### src/rtl/present_nibble_seq_pkg.sv
// Shared definitions for the PRESENT nibble sequencer: state encoding,
// header bit positions, frame nibble counts and the default watchdog limit.
package present_seq_pkg;

    localparam int NIB_W           = 4;
    localparam int NIB_CNT_W       = 5;
    localparam int KEY_W           = 80;
    localparam int BLK_W           = 64;
    localparam int KEY_NIBBLES     = KEY_W / NIB_W;
    localparam int PT_NIBBLES      = BLK_W / NIB_W;
    localparam int DEFAULT_TIMEOUT = 1023;

    localparam int HDR_LOAD_KEY  = 0;
    localparam int HDR_CBC       = 1;
    localparam int HDR_CLR_CHAIN = 2;

    typedef enum logic [2:0] {
        ST_IDLE    = 3'd0,
        ST_KEY     = 3'd1,
        ST_PT      = 3'd2,
        ST_START   = 3'd3,
        ST_WAIT_LO = 3'd4,
        ST_WAIT_HI = 3'd5,
        ST_OUT     = 3'd6
    } seq_state_e;

    typedef struct packed {
        logic load_key;
        logic cbc;
        logic clr_chain;
    } hdr_t;

    // Bit 3 of the header is reserved and deliberately dropped here.
    function automatic hdr_t decode_hdr(input logic [NIB_W-1:0] nib);
        hdr_t h;
        h.load_key  = nib[HDR_LOAD_KEY];
        h.cbc       = nib[HDR_CBC];
        h.clr_chain = nib[HDR_CLR_CHAIN];
        return h;
    endfunction

    function automatic logic is_last_nib(input logic [NIB_CNT_W-1:0] cnt, input int total);
        return cnt == NIB_CNT_W'(total - 1);
    endfunction

endpackage

### src/rtl/present_nibble_seq_if.sv
// Host nibble streams plus the parallel bus to the PRESENT engine.
// The sequencer uses the slave view; host/engine models use the master view.
interface present_nibble_seq_if;
    import present_seq_pkg::*;

    logic [NIB_W-1:0] InData_ib;
    logic             InValid_i;
    logic             InReady_o;
    logic [NIB_W-1:0] OutData_ob;
    logic             OutValid_o;
    logic             OutReady_i;
    logic [BLK_W-1:0] PlainText_ob;
    logic [KEY_W-1:0] Key_ob;
    logic [BLK_W-1:0] CipherText_ib;
    logic             Start_o;
    logic             EngReady_i;

    modport slave (
        input  InData_ib, InValid_i, OutReady_i, CipherText_ib, EngReady_i,
        output InReady_o, OutData_ob, OutValid_o, PlainText_ob, Key_ob, Start_o
    );

    modport master (
        output InData_ib, InValid_i, OutReady_i, CipherText_ib, EngReady_i,
        input  InReady_o, OutData_ob, OutValid_o, PlainText_ob, Key_ob, Start_o
    );

endinterface

### src/rtl/present_nibble_seq_shreg.sv
// Nibble shift-in register: each accepted nibble enters at the top and moves
// down, so after WIDTH/4 shifts the first nibble sits in bits [3:0].
module present_nib_shreg
    import present_seq_pkg::*;
#(
    parameter int WIDTH = BLK_W
) (
    input  logic             clk,
    input  logic             rst,
    input  logic             shift_en,
    input  logic [NIB_W-1:0] nib_in,
    output logic [WIDTH-1:0] data_o
);
    localparam int NIBS = WIDTH / NIB_W;

    logic [WIDTH-1:0] data_q;
    logic [WIDTH-1:0] data_d;

    generate
        for (genvar gi = 0; gi < NIBS; gi++) begin : g_nib
            if (gi == NIBS - 1) begin : g_top
                assign data_d[NIB_W*gi +: NIB_W] = shift_en ? nib_in : data_q[NIB_W*gi +: NIB_W];
            end else begin : g_low
                assign data_d[NIB_W*gi +: NIB_W] = shift_en ? data_q[NIB_W*(gi+1) +: NIB_W]
                                                            : data_q[NIB_W*gi +: NIB_W];
            end
        end
    endgenerate

    always_ff @(posedge clk or posedge rst) begin
        if (rst) begin
            data_q <= '0;
        end else begin
            data_q <= data_d;
        end
    end

    assign data_o = data_q;

endmodule

### src/rtl/present_nibble_seq.sv
// Frame sequencer for a PRESENT-80 engine: collects header/key/plaintext
// nibbles, runs one engine operation under a watchdog and streams the result.
module present_nibble_seq
    import present_seq_pkg::*;
#(
    parameter int TIMEOUT_CYCLES = DEFAULT_TIMEOUT
) (
    input  logic                  Clk_ik,
    input  logic                  Reset_ir,
    present_nibble_seq_if.slave   bus,
    input  logic                  ErrClear_i,
    output logic                  Busy_o,
    output logic                  Error_o
);
    localparam int              WD_W     = $clog2(TIMEOUT_CYCLES + 1);
    localparam logic [WD_W-1:0] WD_LIMIT = WD_W'(TIMEOUT_CYCLES);

    seq_state_e           state_q,  state_d;
    logic [NIB_CNT_W-1:0] cnt_q,    cnt_d;
    logic [WD_W-1:0]      wd_q,     wd_d;
    logic                 cbc_q,    cbc_d;
    logic                 start_q,  start_d;
    logic                 err_q,    err_d;
    logic [BLK_W-1:0]     chain_q,  chain_d;
    logic [BLK_W-1:0]     shadow_q, shadow_d;

    logic             in_ready;
    logic             out_valid;
    logic             in_fire;
    logic             out_fire;
    logic [KEY_W-1:0] key_w;
    logic [BLK_W-1:0] pt_w;
    hdr_t             hdr;

    assign in_ready  = (state_q == ST_IDLE) || (state_q == ST_KEY) || (state_q == ST_PT);
    assign out_valid = (state_q == ST_OUT);
    assign in_fire   = bus.InValid_i && in_ready;
    assign out_fire  = out_valid && bus.OutReady_i;
    assign hdr       = decode_hdr(bus.InData_ib);

    present_nib_shreg #(
        .WIDTH (KEY_W)
    ) u_key_shreg (
        .clk      (Clk_ik),
        .rst      (Reset_ir),
        .shift_en (in_fire && (state_q == ST_KEY)),
        .nib_in   (bus.InData_ib),
        .data_o   (key_w)
    );

    present_nib_shreg #(
        .WIDTH (BLK_W)
    ) u_pt_shreg (
        .clk      (Clk_ik),
        .rst      (Reset_ir),
        .shift_en (in_fire && (state_q == ST_PT)),
        .nib_in   (bus.InData_ib),
        .data_o   (pt_w)
    );

    always_comb begin
        state_d  = state_q;
        cnt_d    = cnt_q;
        wd_d     = wd_q;
        cbc_d    = cbc_q;
        start_d  = 1'b0;
        err_d    = err_q;
        chain_d  = chain_q;
        shadow_d = shadow_q;

        // Clear first so that a simultaneous timeout below overrides it.
        if (ErrClear_i) begin
            err_d = 1'b0;
        end

        case (state_q)
            ST_IDLE: begin
                if (in_fire) begin
                    cbc_d = hdr.cbc;
                    if (hdr.clr_chain) begin
                        chain_d = '0;
                    end
                    state_d = hdr.load_key ? ST_KEY : ST_PT;
                end
            end
            ST_KEY: begin
                if (in_fire) begin
                    cnt_d = cnt_q + 1'b1;
                    if (is_last_nib(cnt_q, KEY_NIBBLES)) begin
                        state_d = ST_PT;
                    end
                end
            end
            ST_PT: begin
                if (in_fire) begin
                    cnt_d = cnt_q + 1'b1;
                    if (is_last_nib(cnt_q, PT_NIBBLES)) begin
                        state_d = ST_START;
                    end
                end
            end
            ST_START, ST_WAIT_LO, ST_WAIT_HI: begin
                wd_d = wd_q + 1'b1;
                if (wd_q == WD_LIMIT) begin
                    err_d   = 1'b1;
                    state_d = ST_IDLE;
                end else if (state_q == ST_START) begin
                    if (bus.EngReady_i) begin
                        start_d = 1'b1;
                        state_d = ST_WAIT_LO;
                    end
                end else if (state_q == ST_WAIT_LO) begin
                    if (!bus.EngReady_i) begin
                        state_d = ST_WAIT_HI;
                    end
                end else if (bus.EngReady_i) begin
                    shadow_d = bus.CipherText_ib;
                    chain_d  = bus.CipherText_ib;
                    state_d  = ST_OUT;
                end
            end
            ST_OUT: begin
                if (out_fire) begin
                    cnt_d = cnt_q + 1'b1;
                    if (is_last_nib(cnt_q, PT_NIBBLES)) begin
                        state_d = ST_IDLE;
                    end
                end
            end
            default: begin
                state_d = ST_IDLE;
            end
        endcase

        // Every state starts counting nibbles from zero; the watchdog spans
        // START..WAIT_HI so it is only rearmed when START is entered.
        if (state_d != state_q) begin
            cnt_d = '0;
            if (state_d == ST_START) begin
                wd_d = '0;
            end
        end
    end

    always_ff @(posedge Clk_ik or posedge Reset_ir) begin
        if (Reset_ir) begin
            state_q  <= ST_IDLE;
            cnt_q    <= '0;
            wd_q     <= '0;
            cbc_q    <= 1'b0;
            start_q  <= 1'b0;
            err_q    <= 1'b0;
            chain_q  <= '0;
            shadow_q <= '0;
        end else begin
            state_q  <= state_d;
            cnt_q    <= cnt_d;
            wd_q     <= wd_d;
            cbc_q    <= cbc_d;
            start_q  <= start_d;
            err_q    <= err_d;
            chain_q  <= chain_d;
            shadow_q <= shadow_d;
        end
    end

    assign bus.InReady_o    = in_ready;
    assign bus.OutValid_o   = out_valid;
    assign bus.OutData_ob   = shadow_q[{cnt_q[3:0], 2'b00} +: NIB_W];
    assign bus.PlainText_ob = cbc_q ? (pt_w ^ chain_q) : pt_w;
    assign bus.Key_ob       = key_w;
    assign bus.Start_o      = start_q;
    assign Busy_o           = (state_q != ST_IDLE);
    assign Error_o          = err_q;

endmodule

### src/flat_wrapper.sv
// flat-port wrapper written by rule: the top's interface ports become plain ports
module present_nibble_seq_flat import present_seq_pkg::*;
#(
    parameter int TIMEOUT_CYCLES = DEFAULT_TIMEOUT
)
  (Clk_ik, Reset_ir, ErrClear_i, Busy_o, Error_o, bus_InData_ib, bus_InValid_i, bus_OutReady_i, bus_CipherText_ib, bus_EngReady_i, bus_InReady_o, bus_OutData_ob, bus_OutValid_o, bus_PlainText_ob, bus_Key_ob, bus_Start_o);
  present_nibble_seq_if bus_i ();
  input  logic Clk_ik;
  input  logic Reset_ir;
  input  logic ErrClear_i;
  output logic Busy_o;
  output logic Error_o;
  input wire logic [$bits(bus_i.InData_ib)-1:0] bus_InData_ib;
  input wire logic [$bits(bus_i.InValid_i)-1:0] bus_InValid_i;
  input wire logic [$bits(bus_i.OutReady_i)-1:0] bus_OutReady_i;
  input wire logic [$bits(bus_i.CipherText_ib)-1:0] bus_CipherText_ib;
  input wire logic [$bits(bus_i.EngReady_i)-1:0] bus_EngReady_i;
  output wire logic [$bits(bus_i.InReady_o)-1:0] bus_InReady_o;
  output wire logic [$bits(bus_i.OutData_ob)-1:0] bus_OutData_ob;
  output wire logic [$bits(bus_i.OutValid_o)-1:0] bus_OutValid_o;
  output wire logic [$bits(bus_i.PlainText_ob)-1:0] bus_PlainText_ob;
  output wire logic [$bits(bus_i.Key_ob)-1:0] bus_Key_ob;
  output wire logic [$bits(bus_i.Start_o)-1:0] bus_Start_o;
  assign bus_i.InData_ib = bus_InData_ib;
  assign bus_i.InValid_i = bus_InValid_i;
  assign bus_i.OutReady_i = bus_OutReady_i;
  assign bus_i.CipherText_ib = bus_CipherText_ib;
  assign bus_i.EngReady_i = bus_EngReady_i;
  assign bus_InReady_o = bus_i.InReady_o;
  assign bus_OutData_ob = bus_i.OutData_ob;
  assign bus_OutValid_o = bus_i.OutValid_o;
  assign bus_PlainText_ob = bus_i.PlainText_ob;
  assign bus_Key_ob = bus_i.Key_ob;
  assign bus_Start_o = bus_i.Start_o;
  present_nibble_seq #(.TIMEOUT_CYCLES(TIMEOUT_CYCLES)) u_core (.Clk_ik(Clk_ik), .Reset_ir(Reset_ir), .bus(bus_i), .ErrClear_i(ErrClear_i), .Busy_o(Busy_o), .Error_o(Error_o));
endmodule
### config.mk
export PLATFORM = asap7
export DESIGN_NAME = present_nibble_seq_flat
export DESIGN_NICKNAME = d
export VERILOG_FILES = /design/src/rtl/present_nibble_seq_pkg.sv /design/src/rtl/present_nibble_seq_if.sv /design/src/rtl/present_nibble_seq_shreg.sv /design/src/rtl/present_nibble_seq.sv /design/src/flat_wrapper.sv
export SDC_FILE = /design/constraint.sdc
export NUM_CORES = 1
export LEC_CHECK = 0
export BUFFER_PORTS_ARGS = -buffer_cell BUFx4_ASAP7_75t_R
export CORE_MARGIN = 2
export CORE_UTILIZATION = 50
export CORNER = BC
export CTS_CLUSTER_DIAMETER = 20
export CTS_CLUSTER_SIZE = 8
export DETAILED_ROUTE_END_ITERATION = 6
export HOLD_SLACK_MARGIN = 8.0
export PLACE_DENSITY = 0.74
export SLEW_MARGIN = 20
export SYNTH_ARGS = -nofsm -noshare
export SYNTH_HDL_FRONTEND = slang
export SYNTH_SLANG_ARGS = --single-unit
### constraint.sdc
# times in ps, capacitances in fF
create_clock -name Clk_ik -period 1720 [get_ports Clk_ik]
set_input_delay 86 -clock Clk_ik [delete_from_list [all_inputs] [get_ports Clk_ik]]
set_output_delay 86 -clock Clk_ik [all_outputs]
set_load 1 [all_outputs]
==> metrics.yaml, run 1 <==
route:
  num_vias: 13799
  drc: 0
  drt-initial-drc-count: 483
  vias_per_cell: 6.87
  drt_pass1_iterations: 4
  wirelength_um: 4580
  wl_per_cell_um: 2.28
  ant_nets: 0
critical_path:
  critPathKind: "reg -> out"
  required_ps: 1634
  endpoint_kind: "primary output"
  critPathArrivalTime_ps: 391
  worst-path-max-fanout: 36
  cp-start-kind: "flop"
sta:
  tightest_slew_ps: 306
  rsz0062_at_grt: "no"
  hold_viol: 0
  relSlewSlack_pct: 4.25
  skew_ps: 4.17
  period_needed_ps: 477
  fin_tns_setup_ps: 0
  setup_ws_ps: 1243
  slew_viol_final: 0
  setup_violations: 0
  fin_crit_sh_pct: 27.7
  fmax_mhz: 2100
place:
  port_buffers: 226
  pre_cts_ws_ps: 1303
  gp_congestion: 0.544
  dp_hpwl_um: 3220
  dp.cells: 1955
pwr:
  leakage_nw: 150
  powerDensity_mw_per_mm2: 4670
  vdd_drop_max_v: 0.00142
clocking:
  clock_latency_ps: 73
  clock-sinks: 293
  postCtsSetupBuffers: 0
  cts_tree: "done"
  numCtsBuffers: 42
  cts_root_buf: "BUFx4"
  cts_hold_buf: 0
  cts_max_level: 2
  ctsResizeCount: 0
  clkTransAtPathRegs_ps: 10
  clock_path_buffers: 3
logic_synthesis:
  netlist_area_um2: 210
  synth_cell_types: 32
  yosysWarnings: 1
  ys_seq_area_share_pct: 53.0
  async_flop_share_pct: 100
  synthCells: 1361
  avgSynthCellArea_um2: 0.154
  synth_seq_cells: 293
  synthFlopType: "DFFASRHQNx1"
floorplanning:
  dieArea_um2: 599
  core-area_um2: 413
  pin_count: 227
  rows: 75
  die_y_um: 24.5
  dieWidth_um: 24.5
  start_util_pct: 50.7
global_routing:
  grt_pass1_wl_um: 6980
  grt_pass1_vias: 12586
  grt_max_degree: 122
  grt_usage_pct: 9.06
  overflow: 0
cells_and_area:
  antenna_cells: 0
  fin_cells: 2008
  final_cell_mix: "DFFASRHQNx1, TIEHIx1, BUFx4"
  fin_nets: 1930
  drive_gt1_share_pct: 38.6
  synthToLayoutAreaGrowth_pct: 21.4
status:
  status: "finished, final reports clean"
hold_path:
  hold_class: "in -> reg"
flow_run:
  drv_cap: 0
-- final timing paths --
check,start,to,slack (ps),cells after the start
min in group asynchronous,Reset_ir,u_core.u_key_shreg.data_o[11]$_DFFE_PP0P_,33,2
min,ErrClear_i,u_core.Error_o$_DFF_PP0_,22,2
max reg2reg,u_core.state_q[2]$_DFF_PP0_,u_core.chain_q[59]$_DFFE_PP0P_,1368,6
max in group asynchronous,Reset_ir,u_core.u_pt_shreg.data_o[38]$_DFFE_PP0P_,1503,3
max,u_core.cnt_q[0]$_DFFE_PP0P_,bus_OutData_ob[0],1243,6
min reg2reg,u_core.Error_o$_DFF_PP0_,u_core.Error_o$_DFF_PP0_,39,1
-- power breakdown --
part / internal [mW] / switching [mW]
clock: 0.115 / 0.0869
combinational: 0.305 / 0.213
sequential: 0.393 / 0.0741
-- cell usage after synthesis (4+ instances only) --
cell | count | area [um2]
OAI21x1 | 16 | 1.87
AND2x2 | 77 | 6.74
AOI21x1 | 61 | 7.12
AND4x1 | 5 | 0.510
OR4x1 | 7 | 0.714
XNOR2x2 | 68 | 10.9
NAND2x1 | 60 | 5.25
BUFx2 | 79 | 5.76
AND3x1 | 15 | 1.31
AO21x1 | 46 | 4.02
OA211x2 | 25 | 2.92
INVx1 | 179 | 7.83
OR3x1 | 9 | 0.787
AO22x1 | 64 | 8.40
XOR2x2 | 4 | 0.642
OA21x2 | 144 | 14.7
DFFASRHQNx1 | 293 | 111
AOI211x1 | 4 | 0.700
OR2x2 | 103 | 9.01
NOR2x1 | 87 | 7.61
-- metal layers --
layer | track usage [%] | up-vias | routed length, um
M5 | 3.21 | 2 | 272
M2 | 21.0 | 7714 | 1660
M1 | - | 5038 | -
M6 | 0 | 0 | 0
M7 | 0 | - | 0
M3 | 17.0 | 834 | 2120
M4 | 3.60 | 211 | 528
-- sequential cells by signal, summed over array words and instances (netlist names) --
register	cells
u_core.chain_q	64
u_core.u_pt_shreg.data_o	64
u_core.shadow_q	64
u_core.u_key_shreg.data_o	80
u_core.bus.Start_o	1
u_core.state_q	3
u_core.cbc_q	1
u_core.cnt_q	5
u_core.wd_q	10
u_core.Error_o	1
-- through the flow --
step,instance area (um2),power (mW),utilization (%),hold slack (ps)
after floorplan,222,0.835,-,37.0
after global placement,245,0.984,59.2,38.6
after detailed placement,245,0.988,59.2,39.0
after CTS,252,1.19,61.1,16.8
after global routing,254,1.23,61.5,14.7
final,254,1.19,61.5,22.2
-- worst max-delay path, stage by stage, from the launching register on --
cell         delay, ps
DFFASRHQNx1        114
INVx1               76
OA211x2             55
OA21x2              17
AO21x1              16
AO21x1              16
BUFx4               20
-- cells by family (layout without fill, tap and decap cells) --
| family | Yosys count | in the layout | share of synthesized area, % |
|---|---|---|---|
| simple gates | 372 | 372 | 15.8 |
| compound gates | 361 | 361 | 19.0 |
| flops | 293 | 293 | 53.0 |
| xor+xnor | 72 | 72 | 5.51 |
| buf+inv | 262 | 467 | 6.65 |
| other cells | 1 | 293 | 0.0209 |
-- layout make-up --
| class | count | area [um2] |
|---|---|---|
| multi-input combinational | 805 | 84.5 |
| tap | 150 | 4.37 |
| clock buffer | 46 | 7.74 |
| fill | 2173 | 159 |
| inverter | 180 | 7.92 |
| tie | 293 | 12.8 |
| timing repair buffer | 241 | 25.9 |
| sequential | 293 | 111 |
Power figures use the tool's default switching activity.
==> inputs of run 2 (changes only) <==
==> constraint.sdc (replaced) <==
# times in ps, capacitances in fF
create_clock -name Clk_ik -period 490 [get_ports Clk_ik]
set_input_delay 24.5 -clock Clk_ik [delete_from_list [all_inputs] [get_ports Clk_ik]]
set_output_delay 24.5 -clock Clk_ik [all_outputs]
set_load 1 [all_outputs]
==> run 2 against run 1 <==
Critical path depth unchanged. Utilization up 5.6 points. Sequential cell count stayed put. Clock power increased to 3.6 times the previous value. Final cell count is 17% higher. Hold slack lost 9.5 ps. Non-clock buffer count increased by 334. Design area grew 9.2%. Sequential power rose to 3.5 times the previous value. Global-route usage is 0.77 points higher. Combinational power rose to 3.8 times the previous value. Critical endpoint is now bus_OutData_ob[3].
==> metrics.yaml, run 2 (synthesized netlist as in run 1, its figures left out) <==
pwr:
  pwr-share-comb_pct: 45.7
  p_sw_share_pct: 31.6
  p_total_mw: 4.34
  p_clk_share_pct: 16.6
  powerDensity_mw_per_mm2: 15600
  vdd_drop_max_v: 0.00423
  internal_power_mw: 2.97
  p_sw_mw: 1.37
  leakage_nw: 163
  pwr-share-seq_pct: 37.7
route:
  wirelength_um: 4920
  routed-wl-m3_um: 2460
  drt-initial-drc-count: 310
  drt_pass1_iterations: 4
  num_vias: 15562
  ant_nets: 0
  drc: 0
  vias_per_cell: 6.64
  dr_wl_m4_um: 538
  wl_per_cell_um: 2.10
  m2Wirelength_um: 1700
clocking:
  clock_latency_ps: 75
  numCtsBuffers: 42
  clock_path_buffers: 3
  cts_tree: "done"
  cts_max_level: 2
  postCtsSetupBuffers: 0
  cts_root_buf: "BUFx4"
  clock-sinks: 293
  clkTransAtPathRegs_ps: 11
sta:
  hold_viol: 0
  relSlewSlack_pct: 36.3
  fin_crit_sh_pct: 71.9
  setup_violations: 0
  fin_tns_setup_ps: 0
  fmax_mhz: 2840
  period_needed_ps: 352
  skew_ps: 5.23
  tightest_slew_ps: 204
  setup_ws_ps: 138
  rsz0062_at_grt: "no"
  slew_viol_final: 0
cells_and_area:
  seqCellArea_um2: 111
  final_cell_mix: "BUFx2, DFFASRHQNx1, TIEHIx1"
  multiInputGateArea_um2: 84.5
  fin_nets: 2264
  drive_gt1_share_pct: 47.9
  synthToLayoutAreaGrowth_pct: 32.5
  final_common_cell: "BUFx2"
  final_area_um2: 278
  largest_reg_flops: 80
  nFillCells: 2006
  antenna_cells: 0
critical_path:
  crit_family: "compound AO/OA/AOI/OAI gates"
  critPathArrivalTime_ps: 328
  critPathKind: "reg -> out"
  rrSetupSlack_ps: 147
  endpoint_kind: "primary output"
  crit_buf_inv: 2
  crit_slowest_cell: "DFFASRHQNx1"
  cp-start-kind: "flop"
  rr_worst_depth: 7
  cpMostUsedCell: "OA211x2"
  worst-path-max-fanout: 15
  crit_chain: "INVx2 > OA211x2 > OR3x1 > OA211x2 > AO21x1 > BUFx4"
  cp.depth: 6
  cpPeakStageDelay_ps: 83
  required_ps: 466
global_routing:
  grt_pass1_wl_um: 7710
  overflow: 0
  grt_max_degree: 96
  grt_usage_pct: 9.82
  grt_pass1_vias: 14617
place:
  gp_congestion: 0.554
  pre_cts_ws_ps: 173
  place_area_um2: 246
  port_buffers: 226
  dp_hpwl_um: 3270
flow_run:
  drv_cap: 0
hold_path:
  hold_class: "in -> async"
floorplanning:
  core-area_um2: 413
  dieWidth_um: 24.5
  start_util_pct: 50.7
  rows: 75
  dieArea_um2: 599
  die_y_um: 24.5
  pin_count: 227
status:
  status: "finished, final reports clean"
## run 2: cell types whose count changed in the layout (fill, tap and decap cells not counted)
| cell | delta |
|---|---|
| BUFx6f | +3 |
| INVx3 | +1 |
| BUFx16f | -5 |
| BUFx2 | +334 |
| BUFx10 | -1 |
| BUFx3 | +3 |
| BUFx24 | +1 |
| INVx6 | +1 |
| BUFx8 | -3 |
## run 2: worst reg2reg max path, stage by stage (launching register included)
cell,delay (ps)
DFFASRHQNx1,71
INVx1,45
NAND2x1,20
AO21x1,31
OAI21x1,54
BUFx3,46
AO22x1,46
BUFx2,14
## run 2: worst paths after layout
path / endpoint / start
min in group Clk_ik: u_core.u_key_shreg.data_o[76]$_DFFE_PP0P_ / bus_InData_ib[0]
setup / recovery: bus_OutData_ob[3] / u_core.cnt_q[1]$_DFFE_PP0P_
setup reg to reg: u_core.chain_q[0]$_DFFE_PP0P_ / u_core.state_q[2]$_DFF_PP0_
hold reg to reg: u_core.u_pt_shreg.data_o[2]$_DFFE_PP0P_ / u_core.u_pt_shreg.data_o[2]$_DFFE_PP0P_
max in group asynchronous: u_core.u_pt_shreg.data_o[62]$_DFFE_PP0P_ / Reset_ir
hold / removal: u_core.chain_q[3]$_DFFE_PP0P_ / Reset_ir
## run 2: power by group through the flow
stage	sequential (mW)	clock (mW)	combinational, mW
6_report	1.64	0.723	1.98
5_1_grt	1.65	0.759	2.08
4_1_cts	1.63	0.727	1.98
3_5_place_dp	1.65	0	1.82
3_3_place_gp	1.65	0	1.80
2_1_floorplan	1.60	0	1.31
## run 2: layer usage
layer | up-vias | GRT usage (%) | part of all wire (%)
M7 | - | 0 | 0
M6 | 0 | 0 | 0
M5 | 0 | 2.46 | 4.4
M4 | 208 | 3.36 | 11
M3 | 997 | 20.5 | 50
M2 | 8651 | 21.7 | 35
M1 | 5706 | - | -
## run 2: layout make-up
cell class | count | share of cell area, %
clock buffers | 44 | 2.76
clock inverters | 2 | 0.0525
inverters | 180 | 2.87
multi-input cells | 805 | 30.4
flip-flops and latches | 293 | 40.0
well taps | 150 | 1.58
tie cells | 293 | 4.62
repair buffers | 575 | 17.7
## run 2: through the flow
stage,hold slack [ps],std cells,util [%]
5_1_grt,8.32,2342,67.2
3_5_place_dp,35.7,1962,59.4
6_report,12.8,2342,67.2
4_1_cts,9.19,2342,67.2
2_1_floorplan,18.6,1653,-
3_3_place_gp,35.6,1962,59.4
## run 2: repair_timing
| action | in CTS | in global routing |
|---|---|---|
| endpoints found under the hold margin | 247 | 0 |
| hold buffers | 334 | 0 |
| resized for setup | 0 | 0 |
